[src/rtl/snake_lap_ctrl_if.sv]
// ---------------------------------------------------------------------------
// snake_lap_ctrl_if : control/pattern inputs and lap outputs of snake_lap_ctrl
// Revision: 1.0
// ---------------------------------------------------------------------------
`default_nettype none

interface snake_lap_ctrl_if #(
  parameter int PTN_W  = 5,
  parameter int DIGITS = 2
);
  logic                  start_i;
  logic                  clear_i;
  logic                  updn_i;
  logic                  ptn_tick_i;
  logic [PTN_W-1:0]      ptn_cnt_i;
  logic [4*DIGITS-1:0]   lap_bcd_o;
  logic                  lap_pulse_o;
  logic                  busy_o;
  logic                  run_stop_o;

  modport master (
    output start_i, clear_i, updn_i, ptn_tick_i, ptn_cnt_i,
    input  lap_bcd_o, lap_pulse_o, busy_o, run_stop_o
  );

  modport slave (
    input  start_i, clear_i, updn_i, ptn_tick_i, ptn_cnt_i,
    output lap_bcd_o, lap_pulse_o, busy_o, run_stop_o
  );
endinterface

`default_nettype wire

[src/rtl/snake_lap_ctrl.sv]
// ---------------------------------------------------------------------------
// snake_lap_ctrl : BCD lap counter and run controller for the snake display.
// Optional macro SNAKE_LAP_WRAP_EN: wrap at MAX_LAPS instead of stopping.
// Revision: 1.0
// ---------------------------------------------------------------------------
`default_nettype none

module snake_lap_ctrl #(
  parameter int PTN_LEN  = 8,
  parameter int PTN_W    = 5,
  parameter int DIGITS   = 2,
  parameter int MAX_LAPS = 9
) (
  input  wire logic        clk,
  input  wire logic        rst,
  snake_lap_ctrl_if.slave  bus
);

  typedef enum logic [1:0] {
    IDLE = 2'd0,
    RUN  = 2'd1,
    DONE = 2'd2
  } state_t;

  if (MAX_LAPS < 1 || MAX_LAPS > 10**DIGITS - 1) begin : g_bad_max_laps
    $error("snake_lap_ctrl: MAX_LAPS out of range for DIGITS");
  end

  function automatic logic [4*DIGITS-1:0] to_bcd(input int v);
    logic [4*DIGITS-1:0] r;
    int                  x;
    r = '0;
    x = v;
    for (int i = 0; i < DIGITS; i++) begin
      r[4*i +: 4] = 4'(x % 10);
      x           = x / 10;
    end
    return r;
  endfunction

  localparam logic [4*DIGITS-1:0] MAX_BCD = to_bcd(MAX_LAPS);

  state_t               state_q;
  logic [4*DIGITS-1:0]  lap_bcd_q;
  logic                 lap_pulse_q;
  logic                 busy_q;
  logic                 run_stop_q;

  logic [4*DIGITS-1:0]  lap_inc_d;
  logic                 lap_evt;

  // Out-of-range positions can never equal either end, so they never count.
  assign lap_evt = bus.ptn_tick_i &&
                   (( bus.updn_i && (bus.ptn_cnt_i == PTN_W'(PTN_LEN - 1))) ||
                    (!bus.updn_i && (bus.ptn_cnt_i == '0)));

  always_comb begin
    logic carry;
    lap_inc_d = lap_bcd_q;
    carry     = 1'b1;
    for (int d = 0; d < DIGITS; d++) begin
      if (carry) begin
        if (lap_bcd_q[4*d +: 4] == 4'd9) begin
          lap_inc_d[4*d +: 4] = 4'd0;
        end else begin
          lap_inc_d[4*d +: 4] = lap_bcd_q[4*d +: 4] + 4'd1;
          carry               = 1'b0;
        end
      end
    end
  end

  always_ff @(posedge clk or posedge rst) begin
    if (rst) begin
      state_q     <= IDLE;
      lap_bcd_q   <= '0;
      lap_pulse_q <= 1'b0;
      busy_q      <= 1'b0;
      run_stop_q  <= 1'b0;
    end else begin
      lap_pulse_q <= 1'b0;
      case (state_q)
        IDLE: begin
          if (!bus.clear_i && bus.start_i) begin
            state_q   <= RUN;
            lap_bcd_q <= '0;
            busy_q    <= 1'b1;
          end
        end
        RUN: begin
          if (bus.clear_i) begin
            state_q <= IDLE;
            busy_q  <= 1'b0;
          end else if (lap_evt) begin
            lap_pulse_q <= 1'b1;
            if (lap_inc_d == MAX_BCD) begin
`ifdef SNAKE_LAP_WRAP_EN
              lap_bcd_q  <= '0;
`else
              lap_bcd_q  <= lap_inc_d;
              state_q    <= DONE;
              busy_q     <= 1'b0;
              run_stop_q <= 1'b1;
`endif
            end else begin
              lap_bcd_q <= lap_inc_d;
            end
          end
        end
        DONE: begin
          if (bus.clear_i) begin
            state_q    <= IDLE;
            run_stop_q <= 1'b0;
          end else if (bus.start_i) begin
            state_q    <= RUN;
            lap_bcd_q  <= '0;
            busy_q     <= 1'b1;
            run_stop_q <= 1'b0;
          end
        end
        default: begin
          state_q    <= IDLE;
          busy_q     <= 1'b0;
          run_stop_q <= 1'b0;
        end
      endcase
    end
  end

  assign bus.lap_bcd_o   = lap_bcd_q;
  assign bus.lap_pulse_o = lap_pulse_q;
  assign bus.busy_o      = busy_q;
  assign bus.run_stop_o  = run_stop_q;

endmodule

`default_nettype wire

[src/flat_wrapper.sv]
// flat-port wrapper written by rule: the top's interface ports become plain ports
module snake_lap_ctrl_flat 
#(
  parameter int PTN_LEN  = 8,
  parameter int PTN_W    = 5,
  parameter int DIGITS   = 2,
  parameter int MAX_LAPS = 9
)
  (clk, rst, bus_start_i, bus_clear_i, bus_updn_i, bus_ptn_tick_i, bus_ptn_cnt_i, bus_lap_bcd_o, bus_lap_pulse_o, bus_busy_o, bus_run_stop_o);
  snake_lap_ctrl_if #(.PTN_W(PTN_W), .DIGITS(DIGITS)) bus_i ();
  input  wire logic clk;
  input  wire logic rst;
  input wire logic [$bits(bus_i.start_i)-1:0] bus_start_i;
  input wire logic [$bits(bus_i.clear_i)-1:0] bus_clear_i;
  input wire logic [$bits(bus_i.updn_i)-1:0] bus_updn_i;
  input wire logic [$bits(bus_i.ptn_tick_i)-1:0] bus_ptn_tick_i;
  input wire logic [$bits(bus_i.ptn_cnt_i)-1:0] bus_ptn_cnt_i;
  output wire logic [$bits(bus_i.lap_bcd_o)-1:0] bus_lap_bcd_o;
  output wire logic [$bits(bus_i.lap_pulse_o)-1:0] bus_lap_pulse_o;
  output wire logic [$bits(bus_i.busy_o)-1:0] bus_busy_o;
  output wire logic [$bits(bus_i.run_stop_o)-1:0] bus_run_stop_o;
  assign bus_i.start_i = bus_start_i;
  assign bus_i.clear_i = bus_clear_i;
  assign bus_i.updn_i = bus_updn_i;
  assign bus_i.ptn_tick_i = bus_ptn_tick_i;
  assign bus_i.ptn_cnt_i = bus_ptn_cnt_i;
  assign bus_lap_bcd_o = bus_i.lap_bcd_o;
  assign bus_lap_pulse_o = bus_i.lap_pulse_o;
  assign bus_busy_o = bus_i.busy_o;
  assign bus_run_stop_o = bus_i.run_stop_o;
  snake_lap_ctrl #(.PTN_LEN(PTN_LEN), .PTN_W(PTN_W), .DIGITS(DIGITS), .MAX_LAPS(MAX_LAPS)) u_core (.clk(clk), .rst(rst), .bus(bus_i));
endmodule
[config.mk]
export PLATFORM = ihp-sg13g2
export DESIGN_NAME = snake_lap_ctrl_flat
export DESIGN_NICKNAME = d
export VERILOG_FILES = /design/src/rtl/snake_lap_ctrl_if.sv /design/src/rtl/snake_lap_ctrl.sv /design/src/flat_wrapper.sv
export SDC_FILE = /design/constraint.sdc
export NUM_CORES = 1
export LEC_CHECK = 0
export BUFFER_PORTS_ARGS = -buffer_cell sg13g2_buf_4
export CORE_AREA = 17 17 80 83
export DETAILED_ROUTE_END_ITERATION = 12
export DIE_AREA = 0 0 97 100
export MAX_ROUTING_LAYER = Metal4
export PLACE_DENSITY = 0.55
export SETUP_SLACK_MARGIN = 0.5
export SYNTH_ARGS = -nofsm -noshare
export SYNTH_HDL_FRONTEND = slang
export SYNTH_SLANG_ARGS = --single-unit
[constraint.sdc]
create_clock -name clk -period 1.1 [get_ports clk]
set_input_delay 0.11 -clock clk [delete_from_list [all_inputs] [get_ports clk]]
set_output_delay 0.11 -clock clk [all_outputs]
set_load 0.02 [all_outputs]
### Word-level counts from Yosys, hierarchy flattened

Index checks and enable logic that the tools add are counted.

* flip-flop bits (word level): 13
* input port bits: 11
* output and inout port bits: 11

* add/sub/neg operators: 2
* eq/ne operators: 15
* muxes and demuxes: 33
* bitwise operators: 1
* reduce and logical (&&, ||, !) cells: 14

Operators with widths (count)
* $mux W8: 5
* $pmux W8 S3: 1
* $mux W1: 15
* $mux W2: 6
* $mux W4: 3
* $reduce_and A5 Y1: 2
* $add A4 B1 Y4 const B: 2
* $eq A4 B4 Y1 const B: 2
* $eq A8 B4 Y1 const B: 1
* $ne A2 B1 Y1 const B: 3
* $ne A2 B2 Y1 const B: 3
* $ne A3 B2 Y1 const B: 2
* $pmux W1 S3: 2
* $pmux W2 S3: 1
* $reduce_and A6 Y1: 1
* $eq A5 B3 Y1 const B: 1
* $logic_not A5 Y1: 1
* $logic_and A1 B1 Y1: 4
* $reduce_and A4 Y1: 1
* $ne A3 B3 Y1 const B: 1
* $reduce_bool A3 Y1: 1
* $eq A2 B1 Y1 const B: 1
* $eq A2 B2 Y1 const B: 1
* $logic_not A1 Y1: 2
* 3 further kinds: 3

### Longest topological paths before layout

Gate-level depths: netlist of run 1.

* depth in word-level cells: 8
* gate-level depth with buffers: 6
* depth with buffers taken out: 5

### Least setup slack after synthesis of run 1

No wires, ideal clock.

* path kind: reg-to-reg
* start point: register u_core.lap_bcd_q[0] (netlist: u_core.bus.lap_bcd_o[0])
* end point: register u_core.lap_bcd_q[6] (netlist: u_core.bus.lap_bcd_o[6])
* arrival time: 0.871 ns
* data required time: 0.978 ns
* slack: 0.107 ns
* stages on the path, launching flop included: 7
* path buffers: 1
* cell sequence: dfrbpq_1 -> buf_8 -> nor2b_1 -> and3_1 -> a21oi_1 -> o21ai_1 -> o21ai_1

* word-level cells in the longest chain between the ends: 6

RTL lines
* start: declaration: RTL line snake_lap_ctrl.sv:44 `logic [4*DIGITS-1:0] lap_bcd_q;`
* start signal: assignment: RTL line snake_lap_ctrl.sv:100 `lap_bcd_q <= lap_inc_d;`
* start signal: assignment: RTL line snake_lap_ctrl.sv:106 `lap_bcd_q <= lap_inc_d;`
* $eq A4 B4 Y1: RTL line snake_lap_ctrl.sv:63 `if (lap_bcd_q[4*d +: 4] == 4'd9) begin`
* $mux W1: RTL line snake_lap_ctrl.sv:63
* $mux W4: RTL line snake_lap_ctrl.sv:62 `if (carry) begin`
* $mux W8: RTL line snake_lap_ctrl.sv:94 `end else if (lap_evt) begin`
* $mux W8: RTL line snake_lap_ctrl.sv:91 `if (bus.clear_i) begin`
* $pmux W8 S3: RTL line snake_lap_ctrl.sv:82 `case (state_q)`

No other way between the ends. The select of a mux whose other input is x is not followed.
A chain may end at the register's enable or synchronous reset.

### Worst setup path in the final report of run 1

* start point: register u_core.state_q[1]
* end point: register u_core.lap_bcd_q[2] (netlist: u_core.bus.lap_bcd_o[2])

* word-level cells in the longest chain between the ends: 3
* elaborated cells on any way between the ends: 11

RTL lines
* start: declaration: RTL line snake_lap_ctrl.sv:43 `state_t state_q;`
* start signal: assignment: RTL line snake_lap_ctrl.sv:75 `state_q <= IDLE;`
* start signal: assignment: RTL line snake_lap_ctrl.sv:85 `state_q <= RUN;`
* start signal: assignment: RTL line snake_lap_ctrl.sv:92 `state_q <= IDLE;`
* $eq A2 B2 Y1 (tied with other cells): RTL line snake_lap_ctrl.sv:82
* $ne A2 B2 Y1 (no line) (tied with other cells)
* $reduce_and A6 Y1 (no line)

Parallel ways exist; a longest one is shown, timed or not.

==> results of run 1 <==
layout make-up:
type	count	area [um2]	share of cell area
Timing Repair Buffer	50	702	0.330
Multi-Input combinational cell	70	699	0.329
Sequential cell	13	659	0.310
Inverter	6	32.7	0.0154
Clock buffer	3	27.2	0.0128
Clock inverter	1	5.44	0.00256
state kept, by name (all words and copies together), names as in the netlist:
signal and count:
u_core.bus.busy_o 1, u_core.bus.lap_bcd_o 8, u_core.state_q 2, u_core.bus.run_stop_o 1, u_core.bus.lap_pulse_o 1
stage by stage:
stage | area [um2] | util
6_report | 2120 | 0.563
5_1_grt | 2120 | 0.563
4_1_cts | 2020 | 0.536
3_5_place_dp | 1730 | 0.457
3_3_place_gp | 1730 | 0.457
2_1_floorplan | 1410 | -
placed cells by master (no fill, tap or decap), types with 2 or more instances in the layout:
cell type,n
a22oi_1,2
o21ai_1,19
buf_1,19
dfrbpq_2,12
and2_1,2
nor2b_2,2
nand2_1,5
nor4_2,2
a21oi_1,3
nand3_1,7
nand2b_1,4
buf_4,12
nand2_2,3
nor2_1,5
buf_8,15
buf_2,7
nor2b_1,3
inv_1,7
nand4_1,5
per-layer routing:
layer | part of all wire | vias up | track usage
Metal3 | 0.44 | 15 | 0.0752
Metal1 | - | 436 | -
Metal4 | 0.026 | 0 | 0
Metal2 | 0.53 | 352 | 0.125
Metal5 | 0 | - | -
power breakdown:
part | switching (uW) | internal [uW] | total (uW)
logic | 109 | 143 | 252
registers | 18.1 | 670 | 688
clock network | 98.4 | 57.7 | 156
what timing repair did:
item | in CTS | in global routing
resized for setup | 26 | 7
setup endpoints to repair | 23 | 24
pin swaps | 11 | 6
setup buffers | 14 | 8
hold buffers | 0 | 0
cloned | 0 | 0
final timing paths:
kind | end | slack, ns
setup / recovery | u_core.bus.lap_bcd_o[2]$_DFFE_PP0P_ | 0.15
hold / removal | u_core.state_q[0]$_DFFE_PP0P_ | 0.07
setup reg to reg | u_core.bus.lap_bcd_o[2]$_DFFE_PP0P_ | 0.15
hold reg to reg | u_core.bus.busy_o$_DFFE_PP0P_ | 0.35
max in group asynchronous | u_core.bus.lap_bcd_o[4]$_DFFE_PP0P_ | 0.64
min in group asynchronous | u_core.bus.lap_pulse_o$_DFF_PP0_ | 0.25
cells by family (layout without fill, tap and decap cells):
group	count (synthesis)	after routing	synth area share
compound gates	25	25	0.168
buf+inv	8	60	0.0517
flops	13	13	0.466
simple gates	45	45	0.314
==> impl_metrics.py, run 1 <==
metrics = {
    "synthesis": {
        "yosysTopAreaCell": "dfrbpq_1",
        "ys_top_cells_by_count": "o21ai_1, dfrbpq_1, nand2_1, nand3_1, inv_1",
        "synth.top_cell.area_share": 0.466,
        "ys_seq_area_frac": 0.466,
        "synth.net_count": 102,
        "postSynthAreaPerCell_um2": 15.0,
        "synth-main-ff-cell": "dfrbpq_1",
        "synth_cell_types": 23,
        "yosys-top-cells-area": "dfrbpq_1, o21ai_1, nand3_1",
        "syn_inst": 91,
        "ys_ff_latch": 13,
        "synth_most_common_cell": "o21ai_1",
        "netlist_area_um2": 1370,
        "yosysWarnings": 1,
    },
    "setup_path": {
        "startpoint": "u_core.state_q[1]$_DFFE_PP0P_",
        "required_ns": 1.17,
        "critical_path_depth": 6,
        "crit_buf_inv": 1,
        "reg2reg_depth": 6,
        "critPathMostFrequentCell": "o21ai_1",
        "slowest_stage": "dfrbpq_2",
        "cp_max_fo": 6,
        "path_class": "register to register",
        "worstPathCellList": "nand2b_2, nor4_2, a22oi_1, buf_2, o21ai_1, o21ai_1",
        "critPathCaptureType": "register",
        "cpLargestDelayFamily": "compound AO/OA/AOI/OAI gates",
        "r2r-start": "u_core.state_q[1]$_DFFE_PP0P_",
        "critPathArrivalTime_ns": 1.02,
        "worstSetupStartpointType": "register",
        "slowest_delay_ns": 0.21,
    },
    "clocking": {
        "cts_root_buffer": "buf_2",
        "cts_tree": "done",
        "clock_path_buffers": 2,
        "insertion_delay_ns": 0.17,
        "clock_sinks": 13,
        "cts_made_buffers": 3,
        "cts.htree.levels": 1,
        "clk_pin_slew_ns": 0.08,
    },
    "floorplanning": {
        "rows": 16,
        "taps": 0,
        "io_pins": 22,
        "core_area_um2": 3770,
        "die_area_um2": 9700,
        "die_w_um": 97,
        "die_h_um": 100,
        "start_util": 0.363,
    },
    "sta": {
        "max_freq_mhz": 1050,
        "drv_fanout": 0,
        "fin_crit_ns": 0.954,
        "rsz0062_at_grt": "true",
        "layout_setup_ws_ns": 0.146,
        "finalCritPeriodShare": 0.867,
        "worstMarginPinSlew_ns": 0.242,
        "hold_viol": 0,
        "slew_violations": 0,
        "max-slew-margin-rel": 0.903,
        "fin_hold_ws_ns": 0.0708,
        "final-setup-viol-count": 0,
        "skew_ns": 0.00229,
        "final.setup.tns_ns": 0,
    },
    "final_layout": {
        "drive_gt1_frac": 0.392,
        "fill_cells": 218,
        "insertedDiodeCount": 0,
        "area.growth.synth_to_final_pct": 55.3,
        "nets": 155,
        "fin_cells": 143,
    },
    "routing": {
        "wl_per_cell_um": 22.2,
        "routed_wl_mm": 3.18,
        "drcViolationCount": 0,
        "wl_metal4_um": 84,
        "wl_metal2_mm": 1.70,
        "drtPass1Iterations": 4,
        "drtIter0Drc": 63,
        "vias": 803,
        "vias_per_cell": 5.62,
        "detail-route-antenna-nets": 0,
        "wl_metal3_mm": 1.39,
    },
    "power_and_ir_drop": {
        "p_leak_uw": 0.121,
        "finalPower_uw": 1100,
        "cellPowerDensity_nw_per_um2": 516,
        "peakVddDrop_mv": 2.50,
    },
    "status": {
        "status": "complete, no violations",
    },
    "placement": {
        "place_ws_ns": 0.0609,
        "portBuffers": 21,
        "numPlacedInstances": 117,
        "place_congestion": 0.663,
        "hpwl_mm": 2.21,
    },
    "min_path": {
        "hold_start": "bus_clear_i",
        "worstHoldPathType": "input port to register",
        "hold_path_depth": 2,
    },
    "grt": {
        "track_usage": 0.0678,
        "grt_overflow_total": 0,
        "grt_pass1_vias": 838,
        "grt_max_degree": 9,
        "antenna_found_initial": 0,
        "grt_pass1_wl_mm": 5.02,
    },
    "run": {
        "maxCapViolCount": 0,
    },
}
Note: power is estimated with default switching activity, not from simulation.
==> run 2: changes to the inputs <==
MAX_ROUTING_LAYER = default   (was Metal4)
==> run 2 against run 1 <==
Critical endpoint is now u_core.bus.lap_bcd_o[6]$_DFFE_PP0P_. Largest cell class unchanged. Worst hold slack gained 0.0023 ns. Flip-flop and latch count is the same. Largest power group unchanged. Clock power is essentially flat. Highest routed layer unchanged. Worst setup slack lost 0.010 ns.
==> impl_metrics.py, run 2 (synthesized netlist as in run 1, its figures left out) <==
metrics = {
    "grt": {
        "track_usage": 0.0483,
        "grt_pass1_vias": 833,
        "grt_max_degree": 9,
        "grt_overflow_total": 0,
        "grt_busiest_layer": "Metal2",
        "antenna_found_initial": 0,
        "use_metal2": 0.125,
        "metal3_usage": 0.0752,
        "grt.metal4_usage": 0,
        "grt_pass1_wl_mm": 5.02,
    },
    "floorplanning": {
        "taps": 0,
        "core_area_um2": 3770,
        "rows": 16,
        "die_w_um": 97,
        "die_area_um2": 9700,
        "io_pins": 22,
        "die_h_um": 100,
        "start_util": 0.363,
    },
    "setup_path": {
        "cp_max_fo": 4,
        "path_class": "register to register",
        "slowest_stage": "dfrbpq_2",
        "slowest_delay_ns": 0.22,
        "critPathCaptureType": "register",
        "startpoint": "u_core.bus.lap_bcd_o[2]$_DFFE_PP0P_",
        "crit_buf_inv": 1,
        "cpLargestDelayFamily": "simple AND/OR/NAND/NOR gates",
        "required_ns": 1.15,
        "critPathArrivalTime_ns": 1.01,
        "r2r-start": "u_core.bus.lap_bcd_o[2]$_DFFE_PP0P_",
        "worstSetupStartpointType": "register",
        "worstPathCellList": "buf_1, nor2b_2, and3_1, nand3_1, o21ai_1",
    },
    "routing": {
        "wl_per_cell_um": 22.4,
        "drtIter0Drc": 63,
        "vias_per_cell": 5.65,
        "drcViolationCount": 0,
        "detail-route-antenna-nets": 0,
        "drtPass1Iterations": 4,
        "vias": 808,
        "routed_wl_mm": 3.20,
    },
    "clocking": {
        "clock_path_buffers": 2,
        "clk_pin_slew_ns": 0.08,
        "cts_made_buffers": 3,
        "cts_root_buffer": "buf_2",
        "ctsHoldBuffers": 0,
        "cts.htree.levels": 1,
        "cts_tree": "done",
        "clock_sinks": 13,
        "insertion_delay_ns": 0.17,
    },
    "sta": {
        "final-setup-viol-count": 0,
        "max-slew-margin-rel": 0.903,
        "hold_viol": 0,
        "rsz0062_at_grt": "true",
        "worstMarginPinSlew_ns": 0.242,
        "final.setup.tns_ns": 0,
        "slew_violations": 0,
        "fin_crit_ns": 0.964,
        "finalCritPeriodShare": 0.876,
        "fin_hold_ws_ns": 0.0731,
        "drv_fanout": 0,
        "max_freq_mhz": 1040,
        "skew_ns": 0.00135,
    },
    "min_path": {
        "hold_start": "bus_clear_i",
        "worstHoldPathType": "input port to register",
    },
    "status": {
        "status": "complete, no violations",
    },
    "power_and_ir_drop": {
        "p_leak_uw": 0.121,
        "cellPowerDensity_nw_per_um2": 516,
        "peakVddDrop_mv": 2.53,
    },
    "run": {
        "maxCapViolCount": 0,
    },
    "placement": {
        "numPlacedInstances": 117,
        "hpwl_mm": 2.21,
        "place_congestion": 0.532,
        "portBuffers": 21,
        "dpl_cell_area_um2": 1730,
    },
    "final_layout": {
        "nets": 155,
        "largest_reg_flops": 8,
        "insertedDiodeCount": 0,
        "final_area_um2": 2120,
        "final_util": 0.563,
        "fin_cells": 143,
        "fill_cells": 218,
        "layout_common_cells": "o21ai_1, buf_1, buf_8, buf_4, dfrbpq_2",
        "drive_gt1_frac": 0.392,
        "area.growth.synth_to_final_pct": 55.3,
    },
}
==> run 2: cell type report <==
class,count,area (um2),share of cell area
clock buffer,3,27.2,0.0128
clock inverter,1,5.44,0.00256
inverter,6,32.7,0.0154
multi-input combinational,70,699,0.329
sequential,13,659,0.310
timing repair buffer,50,702,0.330
==> run 2: timing repair <==
| action | 4_1_cts | 5_1_grt |
|---|---|---|
| resized for setup | 26 | 7 |
| setup buffers | 14 | 8 |
| endpoints found under the setup margin | 23 | 24 |
| pin swaps | 11 | 6 |
==> run 2: path summary, 6_finish.rpt <==
kind | end | slack [ns] | cells after the start
hold reg to reg | u_core.bus.busy_o$_DFFE_PP0P_ | 0.34 | 1
max in group asynchronous | u_core.bus.lap_bcd_o[1]$_DFFE_PP0P_ | 0.64 | 3
min in group asynchronous | u_core.bus.lap_pulse_o$_DFF_PP0_ | 0.25 | 2
hold / removal | u_core.state_q[0]$_DFFE_PP0P_ | 0.07 | 2
setup / recovery | u_core.bus.lap_bcd_o[6]$_DFFE_PP0P_ | 0.14 | 5
setup reg to reg | u_core.bus.lap_bcd_o[6]$_DFFE_PP0P_ | 0.14 | 5
==> run 2: where the power goes <==
| group | total (uW) | internal, uW | switching, uW |
|---|---|---|---|
| sequential | 689 | 670 | 18.1 |
| combinational | 252 | 143 | 109 |
| clock | 155 | 57.7 | 97.7 |
==> run 2: worst register-to-register path, delay by kind of cell (launching register included) <==
family	cells	stage delay, ns
flops	1	0.22
compound gates	1	0.11
buf+inv	1	0.09
simple gates	3	0.42
==> run 2: stage by stage <==
| step | total power, uW | setup slack [ns] |
|---|---|---|
| 2_1_floorplan | 790 | 0.180 |
| 3_3_place_gp | 862 | 0.0923 |
| 3_5_place_dp | 865 | 0.0609 |
| 4_1_cts | 1070 | 0.122 |
| 5_1_grt | 1150 | 0.0419 |
| 6_report | 1100 | 0.136 |
==> run 2: layer usage <==
metal | part of all wire | wire [um] | up-vias
Metal3 | 0.44 | 1400 | 16
Metal2 | 0.53 | 1710 | 356
Metal5 | 0 | 0 | -
Metal4 | 0.029 | 93 | 0
Metal1 | - | - | 436
